## src/rtl/fm_sb_pkg.sv

```systemverilog
// Shared types for the fast-monitoring spy-buffer capture stage.
// Holds the capture FSM encoding and the pb_mode encodings.
package fm_sb_pkg;

    typedef enum logic [2:0] {
        CAP_IDLE,
        CAP_SPY,
        CAP_ARMED,
        CAP_POST,
        CAP_FROZEN
    } fm_sb_cap_state_t;

    localparam logic [1:0] PB_SPY     = 2'b00;
    localparam logic [1:0] PB_PLAY    = 2'b01;
    localparam logic [1:0] PB_TRIG    = 2'b10;
    localparam logic [1:0] PB_SPY_ALT = 2'b11;

    // 11 behaves exactly like 00, so fold it before comparing modes.
    function automatic logic [1:0] pb_norm(input logic [1:0] m);
        return (m == PB_SPY_ALT) ? PB_SPY : m;
    endfunction

endpackage

```

## src/rtl/fm_sb_capture.sv

```systemverilog
// Spy-buffer capture stage: taps a monitored bus and writes padded words
// into SB_MEM as a circular buffer with arm/trigger/post-trigger freeze.
// Ports:
//   spy_clock, spy_reset_n        clock, async active-low reset
//   tap_data, tap_vld             monitored bus
//   pb_mode, arm, trigger         control (pb_mode 00/11 spy, 01 off, 10 trig)
//   post_trig_n                   words kept after trigger (sampled on trigger)
//   mem_we, mem_addr, mem_wdata   SB_MEM write port (1-cycle latency)
//   wr_ptr, trig_addr             next write address, trigger address
//   wrapped, frozen               sticky wrap flag, capture halted
module fm_sb_capture
    import fm_sb_pkg::*;
#(
    parameter int SB_TP_DW = 51,
    parameter int SB_DW    = 64,
    parameter int ADDR_W   = 10
) (
    input  logic                spy_clock,
    input  logic                spy_reset_n,
    input  logic [SB_TP_DW-1:0] tap_data,
    input  logic                tap_vld,
    input  logic [1:0]          pb_mode,
    input  logic                arm,
    input  logic                trigger,
    input  logic [ADDR_W-1:0]   post_trig_n,
    output logic                mem_we,
    output logic [ADDR_W-1:0]   mem_addr,
    output logic [SB_DW-1:0]    mem_wdata,
    output logic [ADDR_W-1:0]   wr_ptr,
    output logic [ADDR_W-1:0]   trig_addr,
    output logic                wrapped,
    output logic                frozen
);

    fm_sb_cap_state_t    state_q, state_d;
    logic [1:0]          mode_q;
    logic [1:0]          mode_n;
    logic                mode_chg;
    logic [ADDR_W-1:0]   cnt_q, cnt_d;
    logic [ADDR_W-1:0]   wr_ptr_q;
    logic [ADDR_W-1:0]   trig_addr_q;
    logic                wrapped_q;
    logic                mem_we_q;
    logic [ADDR_W-1:0]   mem_addr_q;
    logic [SB_DW-1:0]    mem_wdata_q;
    logic [SB_DW-1:0]    pad_data;
    logic                cap;
    logic                arm_hit;
    logic                trig_hit;

    assign pad_data = SB_DW'(tap_data);
    assign mode_n   = pb_norm(pb_mode);
    assign mode_chg = (mode_n != mode_q);

    // State register
    always_ff @(posedge spy_clock or negedge spy_reset_n) begin
        if (!spy_reset_n) begin
            state_q <= CAP_IDLE;
            mode_q  <= PB_SPY;
            cnt_q   <= '0;
        end else begin
            state_q <= state_d;
            mode_q  <= mode_n;
            cnt_q   <= cnt_d;
        end
    end

    // Next-state logic
    always_comb begin
        state_d  = state_q;
        cnt_d    = cnt_q;
        cap      = 1'b0;
        arm_hit  = 1'b0;
        trig_hit = 1'b0;
        if (mode_chg) begin
            // Any mode change parks the FSM and suppresses this cycle's write.
            state_d = CAP_IDLE;
        end else begin
            unique case (state_q)
                CAP_IDLE: begin
                    if (mode_n == PB_SPY) begin
                        state_d = CAP_SPY;
                    end else if (mode_n == PB_TRIG && arm) begin
                        state_d = CAP_ARMED;
                        arm_hit = 1'b1;
                    end
                end
                CAP_SPY: begin
                    cap = tap_vld;
                end
                CAP_ARMED: begin
                    cap = tap_vld;
                    if (arm) begin
                        arm_hit = 1'b1;
                    end else if (trigger) begin
                        trig_hit = 1'b1;
                        // The trigger word itself is not part of the window.
                        if (post_trig_n == '0) begin
                            state_d = CAP_FROZEN;
                        end else begin
                            state_d = CAP_POST;
                            cnt_d   = post_trig_n;
                        end
                    end
                end
                CAP_POST: begin
                    cap = tap_vld;
                    if (arm) begin
                        arm_hit = 1'b1;
                        state_d = CAP_ARMED;
                    end else if (tap_vld) begin
                        cnt_d = cnt_q - ADDR_W'(1);
                        if (cnt_q == ADDR_W'(1)) begin
                            state_d = CAP_FROZEN;
                        end
                    end
                end
                CAP_FROZEN: begin
                    if (arm) begin
                        arm_hit = 1'b1;
                        state_d = CAP_ARMED;
                    end
                end
                default: state_d = CAP_IDLE;
            endcase
        end
    end

    // Write port and status registers
    always_ff @(posedge spy_clock or negedge spy_reset_n) begin
        if (!spy_reset_n) begin
            mem_we_q    <= 1'b0;
            mem_addr_q  <= '0;
            mem_wdata_q <= '0;
            wr_ptr_q    <= '0;
            trig_addr_q <= '0;
            wrapped_q   <= 1'b0;
        end else begin
            mem_we_q <= cap;
            if (cap) begin
                mem_addr_q  <= wr_ptr_q;
                mem_wdata_q <= pad_data;
                wr_ptr_q    <= wr_ptr_q + ADDR_W'(1);
            end
            if (trig_hit) begin
                trig_addr_q <= wr_ptr_q;
            end
            if (arm_hit) begin
                wrapped_q <= 1'b0;
            end
            if (cap && wr_ptr_q == '1) begin
                wrapped_q <= 1'b1;
            end
        end
    end

    // Outputs
    always_comb begin
        mem_we    = mem_we_q;
        mem_addr  = mem_addr_q;
        mem_wdata = mem_wdata_q;
        wr_ptr    = wr_ptr_q;
        trig_addr = trig_addr_q;
        wrapped   = wrapped_q;
        frozen    = (state_q == CAP_FROZEN);
    end

endmodule

```

## config.mk

```make
export PLATFORM = ihp-sg13g2
export DESIGN_NAME = fm_sb_capture
export DESIGN_NICKNAME = d
export VERILOG_FILES = /design/src/rtl/fm_sb_pkg.sv /design/src/rtl/fm_sb_capture.sv
export SDC_FILE = /design/constraint.sdc
export NUM_CORES = 1
export LEC_CHECK = 0
export ABC_AREA = 1
export BUFFER_PORTS_ARGS = -buffer_cell sg13g2_buf_2
export CELL_PAD_IN_SITES_DETAIL_PLACEMENT = 0
export CELL_PAD_IN_SITES_GLOBAL_PLACEMENT = 1
export CORE_MARGIN = 20
export CORE_UTILIZATION = 44
export CTS_BUF_LIST = sg13g2_buf_2 sg13g2_buf_4 sg13g2_buf_8
export DETAILED_ROUTE_END_ITERATION = 16
export GPL_TIMING_DRIVEN = 0
export PLACE_DENSITY_LB_ADDON = 0.1
export SLEW_MARGIN = 5
export SYNTH_ARGS = -nofsm -noshare
export SYNTH_HDL_FRONTEND = slang
export SYNTH_SLANG_ARGS = --single-unit
```

## constraint.sdc

```tcl
create_clock -name spy_clock -period 4 [get_ports spy_clock]
set_clock_uncertainty 0.15 [all_clocks]
set_input_delay 0.8 -clock spy_clock [delete_from_list [all_inputs] [get_ports spy_clock]]
set_output_delay 0.8 -clock spy_clock [all_outputs]
set_load 0.005 [all_outputs]
```

* Word-level counts from Yosys, hierarchy flattened
Cells that the tools add are included.
Operators by class: add/sub/neg operators 2, multipliers 0, div/mod/pow operators 0, $lt $le $gt $ge 0, eq/ne operators 21, shift-type cells 0, muxes and demuxes 31, bitwise gates (word level) 1, reductions and logical operators 11
Operators by type and width (count):
- $mux 10 | 5
- $mux 3 | 10
- $pmux 10 s2 | 1
- $pmux 3 s5 | 1
- $reduce_and 7->1 | 2
- $mux 1 | 12
- $ne 2x2->1 const B | 6
- $ne 4x4->1 const B | 3
- $add 10x1->10 const B | 1
- $eq 10x1->1 const B | 1
- $eq 10x10->1 const B | 1
- $logic_not 10->1 | 1
- $sub 10x1->10 const B | 1
- $eq 3x2->1 const B | 2
- $ne 3x3->1 const B | 2
- $reduce_or 3->1 | 2
- $eq 2x2->1 const B | 2
- $reduce_bool 2->1 | 2
- $eq 3x1->1 const B | 1
- $eq 3x3->1 const B | 1
- $logic_not 3->1 | 1
- $ne 3x2->1 const B | 1
- $logic_and 1x1->1 | 2
- $logic_not 2->1 | 1
- 4 further kinds | 4
Storage, ports and cells: bits in registers 98, latch bits 0, bits in writable memories 0, bits in read-only memories 0, input bits 68, output and inout bits 97, logic and storage cells 75, memories 0

* Longest topological paths before layout
Gate-level depths: netlist of the first run.
depth after elaboration 10, mapped depth 12, depth with buffers taken out 12

* Worst setup path before layout of the first run
Ideal clock, no wire load.
path kind input to register, from input pb_mode[0], to register wr_ptr_q[5], in the netlist wr_ptr[5], library setup time 0.128 ns, arrival 1.533 ns, required time 3.722 ns, setup slack 2.190 ns, stages on the path 8, buffers on the path 2, cell sequence inv_1 -> nor2_2 -> xnor2_1 -> nand3_1 -> buf_2 -> buf_4 -> nor3_1 -> xnor2_1
Between the ends: longest elaborated chain between the ends 4
RTL lines:
- start, declared | RTL line fm_sb_capture.sv:22 | input logic [1:0] pb_mode,
- $eq 2x2->1 | RTL line fm_sb_pkg.sv:20 | return (m == PB_SPY_ALT) ? PB_SPY : m;
- $mux 2 * | RTL line fm_sb_pkg.sv:20
- net mode_n[0] | RTL line fm_sb_capture.sv:37 | logic [1:0] mode_n;
- $ne 2x2->1 * | RTL line fm_sb_capture.sv:53 | assign mode_chg = (mode_n != mode_q);
- $mux 1 * | RTL line fm_sb_capture.sv:75 | if (mode_chg) begin
- end signal, assigned | RTL line fm_sb_capture.sv:143 | wr_ptr_q <= wr_ptr_q + ADDR_W'(1);
- end, declared | RTL line fm_sb_capture.sv:40 | logic [ADDR_W-1:0] wr_ptr_q;
Mark *: on every way through the listed nets, which the timed path passes. The rest lies on a longest branch. A chain may end at the register's enable or synchronous reset.

* Worst setup path in the final report of the first run
from input pb_mode[0], to register mem_wdata_q[15], in the netlist mem_wdata[15]
Between the ends: longest elaborated chain between the ends 4
RTL lines:
- $eq 2x2->1 | RTL line fm_sb_pkg.sv:20
- $mux 2 * | RTL line fm_sb_pkg.sv:20
- $ne 2x2->1 * | RTL line fm_sb_capture.sv:53
- $mux 1 * | RTL line fm_sb_capture.sv:75
- end signal, assigned | RTL line fm_sb_capture.sv:142 | mem_wdata_q <= pad_data;
- end, declared | RTL line fm_sb_capture.sv:45 | logic [SB_DW-1:0] mem_wdata_q;
Every way passes the cells marked *; elsewhere a longest branch is shown, timed or not.

==> key figures, run 1 <==
Clock tree
  – Clock Path Buffers: 2
  – TritonCTS clock tree: done
  – Total CTS buffers: 17
  – CTS sink count: 98
  – Clock Latency Late Sink: approximately 340 ps
  – Hold-fix buffers, CTS: 0
  – H-tree depth: 4
  – Reg clk slew, reported paths: approximately 40 ps
  – PostCTS Resize Cnt: 0
  – Post-CTS setup buffers: 0
  – Clk root buf: buf_4

Global route
  – All-Layer GR Usage: about 8%
  – First-pass GRT wire length: between 20000 and 30000 µm
  – Total grt overflow: 0
  – Initial antenna violation count: 0
  – Largest net degree at the start of global routing: 17
  – Vias in the first global route: 3758

Timing
  – Final setup fails: 0
  – Worst-Margin Slew: a little under 300 ps
  – Period utilization: a little over half
  – Max-fanout violation count: 1
  – Final hold vios: 0
  – Min Clock Period, post-route: about 2100 ps
  – Max Slew Vio Count: 0
  – Rel. slew slack: between 80% and 90%
  – Max Clock Freq: between 0.4 and 0.5 GHz
  – Setup TNS: 0 ps
  – RSZ-0062 raised after global routing: no

Logic synthesis
  – Post-synth cell types: 28
  – Synth top area share: approximately three fifths
  – Synth warn: 1
  – Largest cells by area after synthesis: dfrbpq_1 61%, mux2_1 13%, nand2_1 5.7%
  – Area of the mapped netlist: between 7000 and 8000 µm²
  – Most frequent cell after synthesis: dfrbpq_1
  – Syn Inst Count: 390
  – Top_reg_cell synth: dfrbpq_1
  – Register area share after synthesis: 60.97%
  – Syn Area/Cell: around 20 µm²
  – Post-synth top area cell: dfrbpq_1
  – Top cells by count, synth: 98 x dfrbpq_1, 62 x nand2_1, 58 x mux2_1, 26 x o21ai_1, 24 x nor2_1
  – Count of state elements after synthesis: 98

Cells and area
  – Layout area overhead: 27.30%
  – Fill cells: around 930
  – Final nets: ~670
  – Fin util: about three fifths
  – Diodes inserted: 0
  – Fraction of layout cells with a size suffix above 1: 31.06%

Setup path
  – WP data arrival: about 2200 ps
  – Endpoint type of the worst setup path: flop
  – Crit-path most repeated cell: buf_2
  – Slowest cell delay on critical path: roughly 270 ps
  – Startpoint types: primary input
  – Worst Path Class, Setup: primary input to flop
  – Slowest cell on crit path: buf_1
  – Critical Path Fanout Max: 8
  – CP required: 4070 ps
  – Critical-path cell list: buf_2 -> inv_1 -> nand2_1 -> xor2_1 -> nand3_1 -> buf_2 -> buf_1 -> buf_2 -> buf_1 -> mux2_1

Placed design
  – IO Port Bufs: between 150 and 200
  – GP Congestion: approximately 0.6
  – DP HPWL: approximately 15000 µm

Run status
  – Status: finished with violations
  – Violated checks: max-fanout violations

Power
  – Pwr Density: 335.4 nW/µm²
  – Static leakage: 507.1 nW
  – VDD IR max: ~0.0063 V

Floorplanning
  – Ports: between 150 and 200
  – CORE AREA: about 17000 µm²
  – FP Rows: 34
  – Initial Util: about 46%
  – Die Ht: ~170 µm
  – Tap cell count: 0
  – DIE AREA: roughly 30000 µm²
  – DIE WIDTH: roughly 170 µm

Routing
  – Number of remaining DRC errors: 0
  – First drt pass iteration count: 4
  – Via Count: 3293
  – Post-Route WL: approximately 18000 µm
  – DRT iter0 DRCs: between 100 and 150
  – Routed len/inst: approximately 29 µm
  – DR vias/cell: approximately 5.4
  – Antenna violation net count after detailed routing: 0

Worst hold path
  – Worst Hold Class: flop to flop

Run
  – Max cap viols: 0
==> worst max-delay path, delay by kind of cell <==
family	cells	cell delay, ps
buf+inv	6	850
mux	1	230
simple gates	2	150
xor+xnor	1	130
==> logic make-up after synthesis <==
logic type / synth area share, %
AND/OR/NAND/NOR: 14.10
flip-flops: 60.97
multiplexers: 13.36
buffers and inverters: 4.562
AO/OA/AOI/OAI: 3.963
XOR/XNOR: 2.949
other: 0.09217
==> flip-flops by register name, indices dropped and copies added (netlist names) <==
signal,cells
mem_we,1
cnt_q,10
wr_ptr,10
trig_addr,10
mem_wdata,51
mem_addr,10
state_q,3
wrapped,1
mode_q,2
==> area by class of cell <==
class / instances / area, µm² / share of cell area [%]
Timing Repair Buffer: 182 / 1595 / 15.91
Tie cell: 13 / 94.35 / 0.9412
Buffer: 25 / 221.4 / 2.208
Inverter: 23 / 137.9 / 1.376
Multi-Input combinational cell: 243 / 2707 / 27.00
Clock buffer: 17 / 391.9 / 3.909
Sequential cell: 98 / 4801 / 47.89
Clock inverter: 14 / 76.20 / 0.7602
==> per-layer routing <==
metal | vias up | track usage (%) | routed length, µm
Metal1 | 1784 | - | -
Metal2 | 1499 | 20.09 | 9681
Metal3 | 10 | 12.67 | 8012
Metal4 | 0 | 0 | 41
Metal5 | - | 0 | 0
==> metrics by stage <==
| step | instances | hold WS (ps) | power [mW] | cell area, µm² | worst slack, ps |
|---|---|---|---|---|---|
| floorplan | 402 | 117.7 | 2.397 | 7962 | 2190 |
| global placement | 553 | 129.1 | 2.802 | 9331 | 1588 |
| detailed placement | 584 | 134.0 | 2.830 | 9556 | 1496 |
| CTS | 615 | 145.1 | 3.399 | 10020 | 1843 |
| global route | 615 | 163.9 | 3.533 | 10020 | 1756 |
| finish | 615 | 142.7 | 3.362 | 10020 | 1917 |
==> where the power goes <==
group | internal, mW | switching, mW
Sequential | 1.86 | 0.141
Combinational | 0.444 | 0.350
Clock | 0.312 | 0.250
Total | 2.62 | 0.741
==> placed cells by master, fill, tap and decap left out, drive strengths merged <==
| cell type | instances |
|---|---|
| mux2 | 58 |
| o21ai | 26 |
| nor3 | 6 |
| inv | 37 |
| xnor2 | 15 |
| a21o | 1 |
| tielo | 13 |
| dfrbpq | 98 |
| nor2 | 28 |
| nor4 | 1 |
| nand4 | 5 |
| nand3b | 1 |
| a21oi | 7 |
| nand3 | 16 |
| nand2b | 7 |
| nor2b | 4 |
| or2 | 1 |
| buf | 224 |
| xor2 | 1 |
| nand2 | 66 |
==> final timing paths <==
check / from / to / slack [ps] / cells after the start
min reg2reg: cnt_q[5]$_DFFE_PN0P_ / cnt_q[5]$_DFFE_PN0P_ / 140 / 2
max reg2reg: state_q[1]$_DFFE_PN0P_ / cnt_q[0]$_DFFE_PN0P_ / 2020 / 15
min: cnt_q[5]$_DFFE_PN0P_ / cnt_q[5]$_DFFE_PN0P_ / 140 / 2
min in group asynchronous: spy_reset_n / wr_ptr[8]$_DFFE_PN0P_ / 670 / 2
max in group asynchronous: spy_reset_n / mem_addr[6]$_DFFE_PN0P_ / 2430 / 4
max: pb_mode[0] / mem_wdata[15]$_DFFE_PN0P_ / 1920 / 10
Note: power is estimated with default switching activity, not from simulation.
==> run 2: changes to the inputs <==
--- a/config.mk
+++ b/config.mk
@@ -10,7 +10,7 @@
 export CELL_PAD_IN_SITES_DETAIL_PLACEMENT = 0
 export CELL_PAD_IN_SITES_GLOBAL_PLACEMENT = 1
 export CORE_MARGIN = 20
-export CORE_UTILIZATION = 44
+export CORE_UTILIZATION = 41
 export CTS_BUF_LIST = sg13g2_buf_2 sg13g2_buf_4 sg13g2_buf_8
 export DETAILED_ROUTE_END_ITERATION = 16
 export GPL_TIMING_DRIVEN = 0
==> constraint.sdc (replaced) <==
create_clock -name spy_clock -period 2.2 [get_ports spy_clock]
set_clock_uncertainty 0.15 [all_clocks]
set_input_delay 0.44 -clock spy_clock [delete_from_list [all_inputs] [get_ports spy_clock]]
set_output_delay 0.44 -clock spy_clock [all_outputs]
set_load 0.005 [all_outputs]
==> run 2 against run 1 <==
The flow still finishes with violations (max-fanout violations). Via count rose by 0.36%. Sequential cell count is the same. Final cell count is 0.16% lower. Clock-buffer cell count did not move. Worst setup slack got worse by 1700 ps. Register-to-register slack worse by 1800 ps. Global-route usage is 0.65 points lower.
==> key figures, run 2 (synthesized netlist as in run 1, its figures left out) <==
Run status
  – Status: finished with violations
  – Violated checks: max-fanout violations

Placed design
  – IO Port Bufs: 151
  – DP HPWL: around 14000 µm
  – GP Congestion: between 0.5 and 0.6

Floorplanning
  – Tap cell count: 0
  – Ports: 165
  – Initial Util: between 40% and 50%
  – FP Rows: 35
  – CORE AREA: ~18000 µm²
  – DIE AREA: roughly 32000 µm²
  – DIE WIDTH: ~180 µm
  – Die Ht: about 180 µm

Clock tree
  – PostCTS Resize Cnt: 0
  – CTS sink count: between 90 and 100
  – Clock Path Buffers: 2
  – Total CTS buffers: 17
  – Reg clk slew, reported paths: ~40 ps
  – Post-CTS setup buffers: 0
  – H-tree depth: 4
  – Hold-fix buffers, CTS: 0
  – Clock Latency Late Sink: between 300 and 400 ps
  – Clk root buf: buf_4
  – TritonCTS clock tree: done

Power
  – VDD IR max: approximately 0.0070 V
  – Internal power: roughly 4.8 mW
  – Net Switching: between 1 and 1.5 mW
  – Switching part of the total: between 20% and 30%
  – Total power draw: 6.108 mW
  – Clock power frac: between 15 and 20%
  – Static leakage: 581.0 nW
  – Sequential share of power: between 50% and 60%
  – Pwr Density: between 600 and 700 nW/µm²
  – Combinational share of power: 23.6%

Global route
  – First-pass GRT wire length: roughly 26000 µm
  – Initial antenna violation count: 0
  – Total grt overflow: 0
  – All-Layer GR Usage: ~7.3%
  – Vias in the first global route: between 3000 and 4000
  – Largest net degree at the start of global routing: 17

Cells and area
  – Commonest cells after routing, fill and taps aside: 157 x buf_2, 98 x dfrbpq_1, 62 x nand2_1
  – Final nets: 670
  – Fraction of layout cells with a size suffix above 1: ~31%
  – Largest register FFs: slightly above 50
  – Fill cells: 997
  – Most common cell after layout, fill and taps aside: buf_2
  – Diodes inserted: 0
  – Layout area overhead: 27.21%

Routing
  – Wl on Metal2: 9091 µm
  – DR WL Metal3: between 8000 and 9000 µm
  – DRT iter0 DRCs: 102
  – DR vias/cell: 5.383
  – Antenna violation net count after detailed routing: 0
  – Via Count: ~3300
  – Post-Route WL: 17540 µm
  – Metal4 WL: 180 µm
  – First drt pass iteration count: 6
  – Number of remaining DRC errors: 0
  – Routed len/inst: 28.57 µm

Setup path
  – Critical Path Fanout Max: 8
  – Worst Path Class, Setup: flop to flop
  – Worst path bufs/invs: 7
  – Flop2flop setup slack: between 200 and 250 ps
  – Critical-path cell list: inv_4 -> nor2_2 -> nand2_2 -> buf_1 -> inv_4 -> buf_1 -> nand2_2 -> nand2_2 -> nand2b_2 -> nor2_2 -> nand2_2 -> buf_1 -> buf_4 -> buf_1 -> o21ai_1
  – CP endpoint: cnt_q[6]$_DFFE_PN0P_
  – Crit path max-delay family: buffers and inverters
  – WP data arrival: between 2000 and 2500 ps
  – Endpoint type of the worst setup path: flop
  – Worst Setup SP: state_q[1]$_DFFE_PN0P_
  – R2R cell count: 15
  – R2r endpoint: cnt_q[6]$_DFFE_PN0P_
  – FF-to-FF Start: state_q[1]$_DFFE_PN0P_
  – CP required: 2250 ps
  – Slowest cell on crit path: dfrbpq_1
  – Worst path depth: 15
  – Slowest cell delay on critical path: approximately 240 ps
  – Startpoint types: flop

Timing
  – Max-fanout violation count: 1
  – Min Clock Period, post-route: 1957 ps
  – Final hold vios: 0
  – Worst-Margin Slew: roughly 260 ps
  – Setup TNS: 0 ps
  – Period utilization: ~90%
  – Max Clock Freq: 0.5111 GHz
  – Max Slew Vio Count: 0
  – RSZ-0062 raised after global routing: no
  – Final setup fails: 0
  – Rel. slew slack: about nine tenths

Run
  – Max cap viols: 0

Worst hold path
  – Worst Hold Class: primary input to flop
[run 2: cell types whose count changed in the layout (fill, tap and decap cells not counted)]
cell	previous run	this run
buf_1	46	45
[run 2: power groups by stage]
stage,logic (mW),registers [mW],clock network [mW]
after floorplan,0.713,3.65,0
after global placement,1.43,3.67,0
after detailed placement,1.46,3.68,0
after CTS,1.47,3.66,1.04
after global routing,1.60,3.71,1.11
final,1.44,3.65,1.01
[run 2: stage by stage]
stage	hold WS (ps)	utilization, %	area [µm²]	instances	setup slack [ps]
2_1_floorplan	117.7	-	7962	402	749.6
3_3_place_gp	128.5	51.02	9331	553	147.0
3_5_place_dp	131.8	52.21	9549	583	116.6
4_1_cts	105.1	54.77	10020	614	220.2
5_1_grt	96.26	54.77	10020	614	27.10
6_report	119.2	54.77	10020	614	243.4
[run 2: cell type report]
| cell class | count | area (µm²) | area share [%] |
|---|---|---|---|
| Clock buffer | 17 | 391.9 | 3.912 |
| Tie cell | 13 | 94.35 | 0.9419 |
| Timing Repair Buffer | 181 | 1588 | 15.85 |
| Inverter | 23 | 137.9 | 1.377 |
| Buffer | 25 | 221.4 | 2.210 |
| Sequential cell | 98 | 4801 | 47.93 |
| Multi-Input combinational cell | 243 | 2707 | 27.02 |
| Clock inverter | 14 | 76.20 | 0.7607 |
[run 2: worst min path at each step]
stage	from	endpoint	slack [ps]	cells past startpoint
finish	pb_mode[1]	mode_q[0]$_DFF_PN0_	120	2
global route	pb_mode[1]	mode_q[0]$_DFF_PN0_	100	2
CTS	pb_mode[1]	mode_q[0]$_DFF_PN0_	110	2
detailed placement	trig_addr[4]$_DFFE_PN0P_	trig_addr[4]$_DFFE_PN0P_	130	2
global placement	mem_addr[9]$_DFFE_PN0P_	mem_addr[9]$_DFFE_PN0P_	130	2
floorplan	cnt_q[5]$_DFFE_PN0P_	cnt_q[5]$_DFFE_PN0P_	120	2
[run 2: routing by layer]
metal	GRT usage [%]	part of all wire, %
Metal5	0	0
Metal4	0	1.0
Metal3	12.21	47
Metal2	17.71	52
==> run 3: changes to the inputs <==
--- a/config.mk
+++ b/config.mk
@@ -9,7 +9,7 @@
 export BUFFER_PORTS_ARGS = -buffer_cell sg13g2_buf_2
 export CELL_PAD_IN_SITES_DETAIL_PLACEMENT = 0
 export CELL_PAD_IN_SITES_GLOBAL_PLACEMENT = 1
-export CORE_MARGIN = 20
+export CORE_MARGIN = 25
 export CORE_UTILIZATION = 41
 export CTS_BUF_LIST = sg13g2_buf_2 sg13g2_buf_4 sg13g2_buf_8
 export DETAILED_ROUTE_END_ITERATION = 16
==> constraint.sdc (replaced) <==
create_clock -name spy_clock -period 2.2 [get_ports spy_clock]
set_clock_uncertainty 0.15 [all_clocks]
set_input_delay 0.44 -clock spy_clock [delete_from_list [all_inputs] [get_ports spy_clock]]
set_output_delay 0.44 -clock spy_clock [all_outputs]
set_load 0.02 [all_outputs]
==> run 3 against run 2 <==
The flow still finishes with violations (max-fanout violations). Sequential power is essentially flat. Via count increased by 1.5%. Non-clock buffer count stayed put. Worst setup slack improved by 55 ps. Sequential share of layout area hardly changed. Fmax increased by 2.9%. Clock power barely moved. Clock-buffer cell count stayed put. Combinational power increased by 25%. Hold slack worse by 4.1 ps.
==> key figures, run 3 (synthesized netlist as in run 1, its figures left out) <==
Setup path
  – Slowest cell on crit path: dfrbpq_1
  – Slowest cell delay on critical path: 230 ps
  – Critical-path cell list: inv_4 -> nor2_2 -> nand2_2 -> buf_1 -> inv_4 -> buf_1 -> nand2_2 -> nand2_2 -> nand2b_2 -> nor2_2 -> nand2_2 -> buf_2 -> buf_4 -> buf_1 -> o21ai_1
  – R2R cell count: 15
  – R2r endpoint: cnt_q[0]$_DFFE_PN0P_
  – Startpoint types: flop
  – Flop2flop setup slack: a little under 300 ps
  – Critical Path Fanout Max: 8
  – Worst Path Class, Setup: flop to flop
  – CP endpoint: cnt_q[0]$_DFFE_PN0P_
  – FF-to-FF Start: state_q[1]$_DFFE_PN0P_
  – Worst Setup SP: state_q[1]$_DFFE_PN0P_
  – CP required: ~2300 ps
  – Crit-path most repeated cell: nand2_2
  – WP data arrival: 1960 ps
  – Endpoint type of the worst setup path: flop

Routing
  – Routed len/inst: ~30 µm
  – Number of remaining DRC errors: 0
  – Via Count: roughly 3400
  – Antenna violation net count after detailed routing: 0
  – DRT iter0 DRCs: a little over 200
  – Wl on Metal2: roughly 10000 µm
  – First drt pass iteration count: 4
  – DR vias/cell: 5.463
  – Post-Route WL: about 19000 µm
  – DR WL Metal3: roughly 8400 µm
  – Metal4 WL: about 84 µm

Floorplanning
  – Die Ht: about 190 µm
  – Initial Util: about 42%
  – DIE AREA: about 36000 µm²
  – CORE AREA: between 15000 and 20000 µm²
  – Ports: between 150 and 200
  – Tap cell count: 0
  – DIE WIDTH: 188.6 µm
  – FP Rows: 36

Global route
  – GR Util Metal4: 0%
  – All-Layer GR Usage: 6.982%
  – Grt Metal2 use: between 10% and 20%
  – First-pass GRT wire length: approximately 27000 µm
  – Largest net degree at the start of global routing: 17
  – Grt peak-use layer: Metal2
  – Vias in the first global route: around 3600
  – Metal3 GRT Util: between 10 and 15%
  – Initial antenna violation count: 0
  – Total grt overflow: 0

Cells and area
  – Footprint of the multi-input gates: roughly 2700 µm²
  – Fraction of layout cells with a size suffix above 1: a little under a third
  – Commonest cells after routing, fill and taps aside: 158 x buf_2, 98 x dfrbpq_1, 62 x nand2_1
  – Diodes inserted: 0
  – Layout area overhead: 27.23%
  – Fin area: 10020 µm²
  – Largest register FFs: slightly above 50
  – Fill cells: 1058
  – Final nets: 670
  – Most common cell after layout, fill and taps aside: buf_2
  – Register Area: ~4800 µm²

Power
  – Combinational share of power: between 20% and 30%
  – Static leakage: approximately 610 nW
  – Net Switching: ~1.7 mW
  – Switching part of the total: 26.19%
  – Clock power frac: between 10% and 20%
  – Internal power: 4.774 mW
  – VDD IR max: between 0.007 and 0.008 V
  – Sequential share of power: a little under three fifths
  – Pwr Density: around 650 nW/µm²

Clock tree
  – Clock Latency Late Sink: 340 ps
  – Post-CTS setup buffers: 0
  – H-tree depth: 4
  – Clock Path Buffers: 2
  – Clk root buf: buf_4
  – Reg clk slew, reported paths: approximately 40 ps
  – TritonCTS clock tree: done
  – CTS sink count: 98
  – Total CTS buffers: 17

Placed design
  – IO Port Bufs: approximately 150
  – Place WS: 134.8 ps
  – GP Congestion: between 0.5 and 0.6
  – DP HPWL: between 15000 and 20000 µm
  – Placed instance area: 9549 µm²

Timing
  – Worst-Margin Slew: between 200 and 300 ps
  – WHS: between 100 and 150 ps
  – Setup TNS: 0 ps
  – RSZ-0062 raised after global routing: no
  – Period utilization: 86.46%
  – Final setup fails: 0
  – Max Slew Vio Count: 0
  – Final hold vios: 0
  – Max Clock Freq: approximately 0.53 GHz
  – Min Clock Period, post-route: approximately 1900 ps
  – Max-fanout violation count: 1
  – Final worst slack: between 200 and 300 ps
  – Rel. slew slack: about nine tenths

Run status
  – Violated checks: max-fanout violations
  – Status: finished with violations

Run
  – Max cap viols: 0

Worst hold path
  – Worst Hold Class: primary input to flop
## run 3: worst max-delay path: cells and delay by family (launching register included)
kind            cells  cell delay, ps
buf+inv             7             810
compound gates      1             130
simple gates        7             450
flops               1             230
## run 3: worst min-delay path by stage
stage,startpoint,endpoint,depth (start not counted)
after global placement,mem_addr[6]$_DFFE_PN0P_,mem_addr[6]$_DFFE_PN0P_,2
after floorplan,cnt_q[5]$_DFFE_PN0P_,cnt_q[5]$_DFFE_PN0P_,2
final,pb_mode[1],mode_q[0]$_DFF_PN0_,2
after detailed placement,trig_addr[2]$_DFFE_PN0P_,trig_addr[2]$_DFFE_PN0P_,2
after CTS,pb_mode[1],mode_q[0]$_DFF_PN0_,2
after global routing,pb_mode[1],mode_q[0]$_DFF_PN0_,2
## run 3: per-stage QoR
stage                     cells  power (mW)  utilization (%)
after floorplan             402       4.695                -
after global placement      553       5.463            49.78
after detailed placement    583       5.505            50.94
after CTS                   614       6.548            53.44
after global routing        614       6.797            53.45
final                       614       6.469            53.45
## run 3: power groups by stage
stage	registers, mW	clock network [mW]	logic (mW)
3_5_place_dp	3.68	0	1.83
6_report	3.65	1.03	1.80
5_1_grt	3.71	1.12	1.96
4_1_cts	3.66	1.06	1.83
3_3_place_gp	3.67	0	1.79
2_1_floorplan	3.98	0	0.715
## run 3: timing repair
item / CTS / global route
resized for setup: 0 / 1
setup endpoints to repair: 0 / 2
hold buffers: 0 / 0
## run 3: area by class of cell
| cell class | count | area share [%] |
|---|---|---|
| flip-flops and latches | 98 | 47.92 |
| tie cells | 13 | 0.9417 |
| repair buffers | 181 | 15.86 |
| multi-input cells | 243 | 27.02 |
| plain buffers | 25 | 2.209 |
| clock inverters | 14 | 0.7606 |
| clock buffers | 17 | 3.912 |
| inverters | 23 | 1.376 |
## run 3: per-layer routing
metal   share of wire (%)  up-vias
Metal1                  -     1784
Metal5                  0        -
Metal4               0.45        0
Metal3                 45       24
Metal2                 54     1546
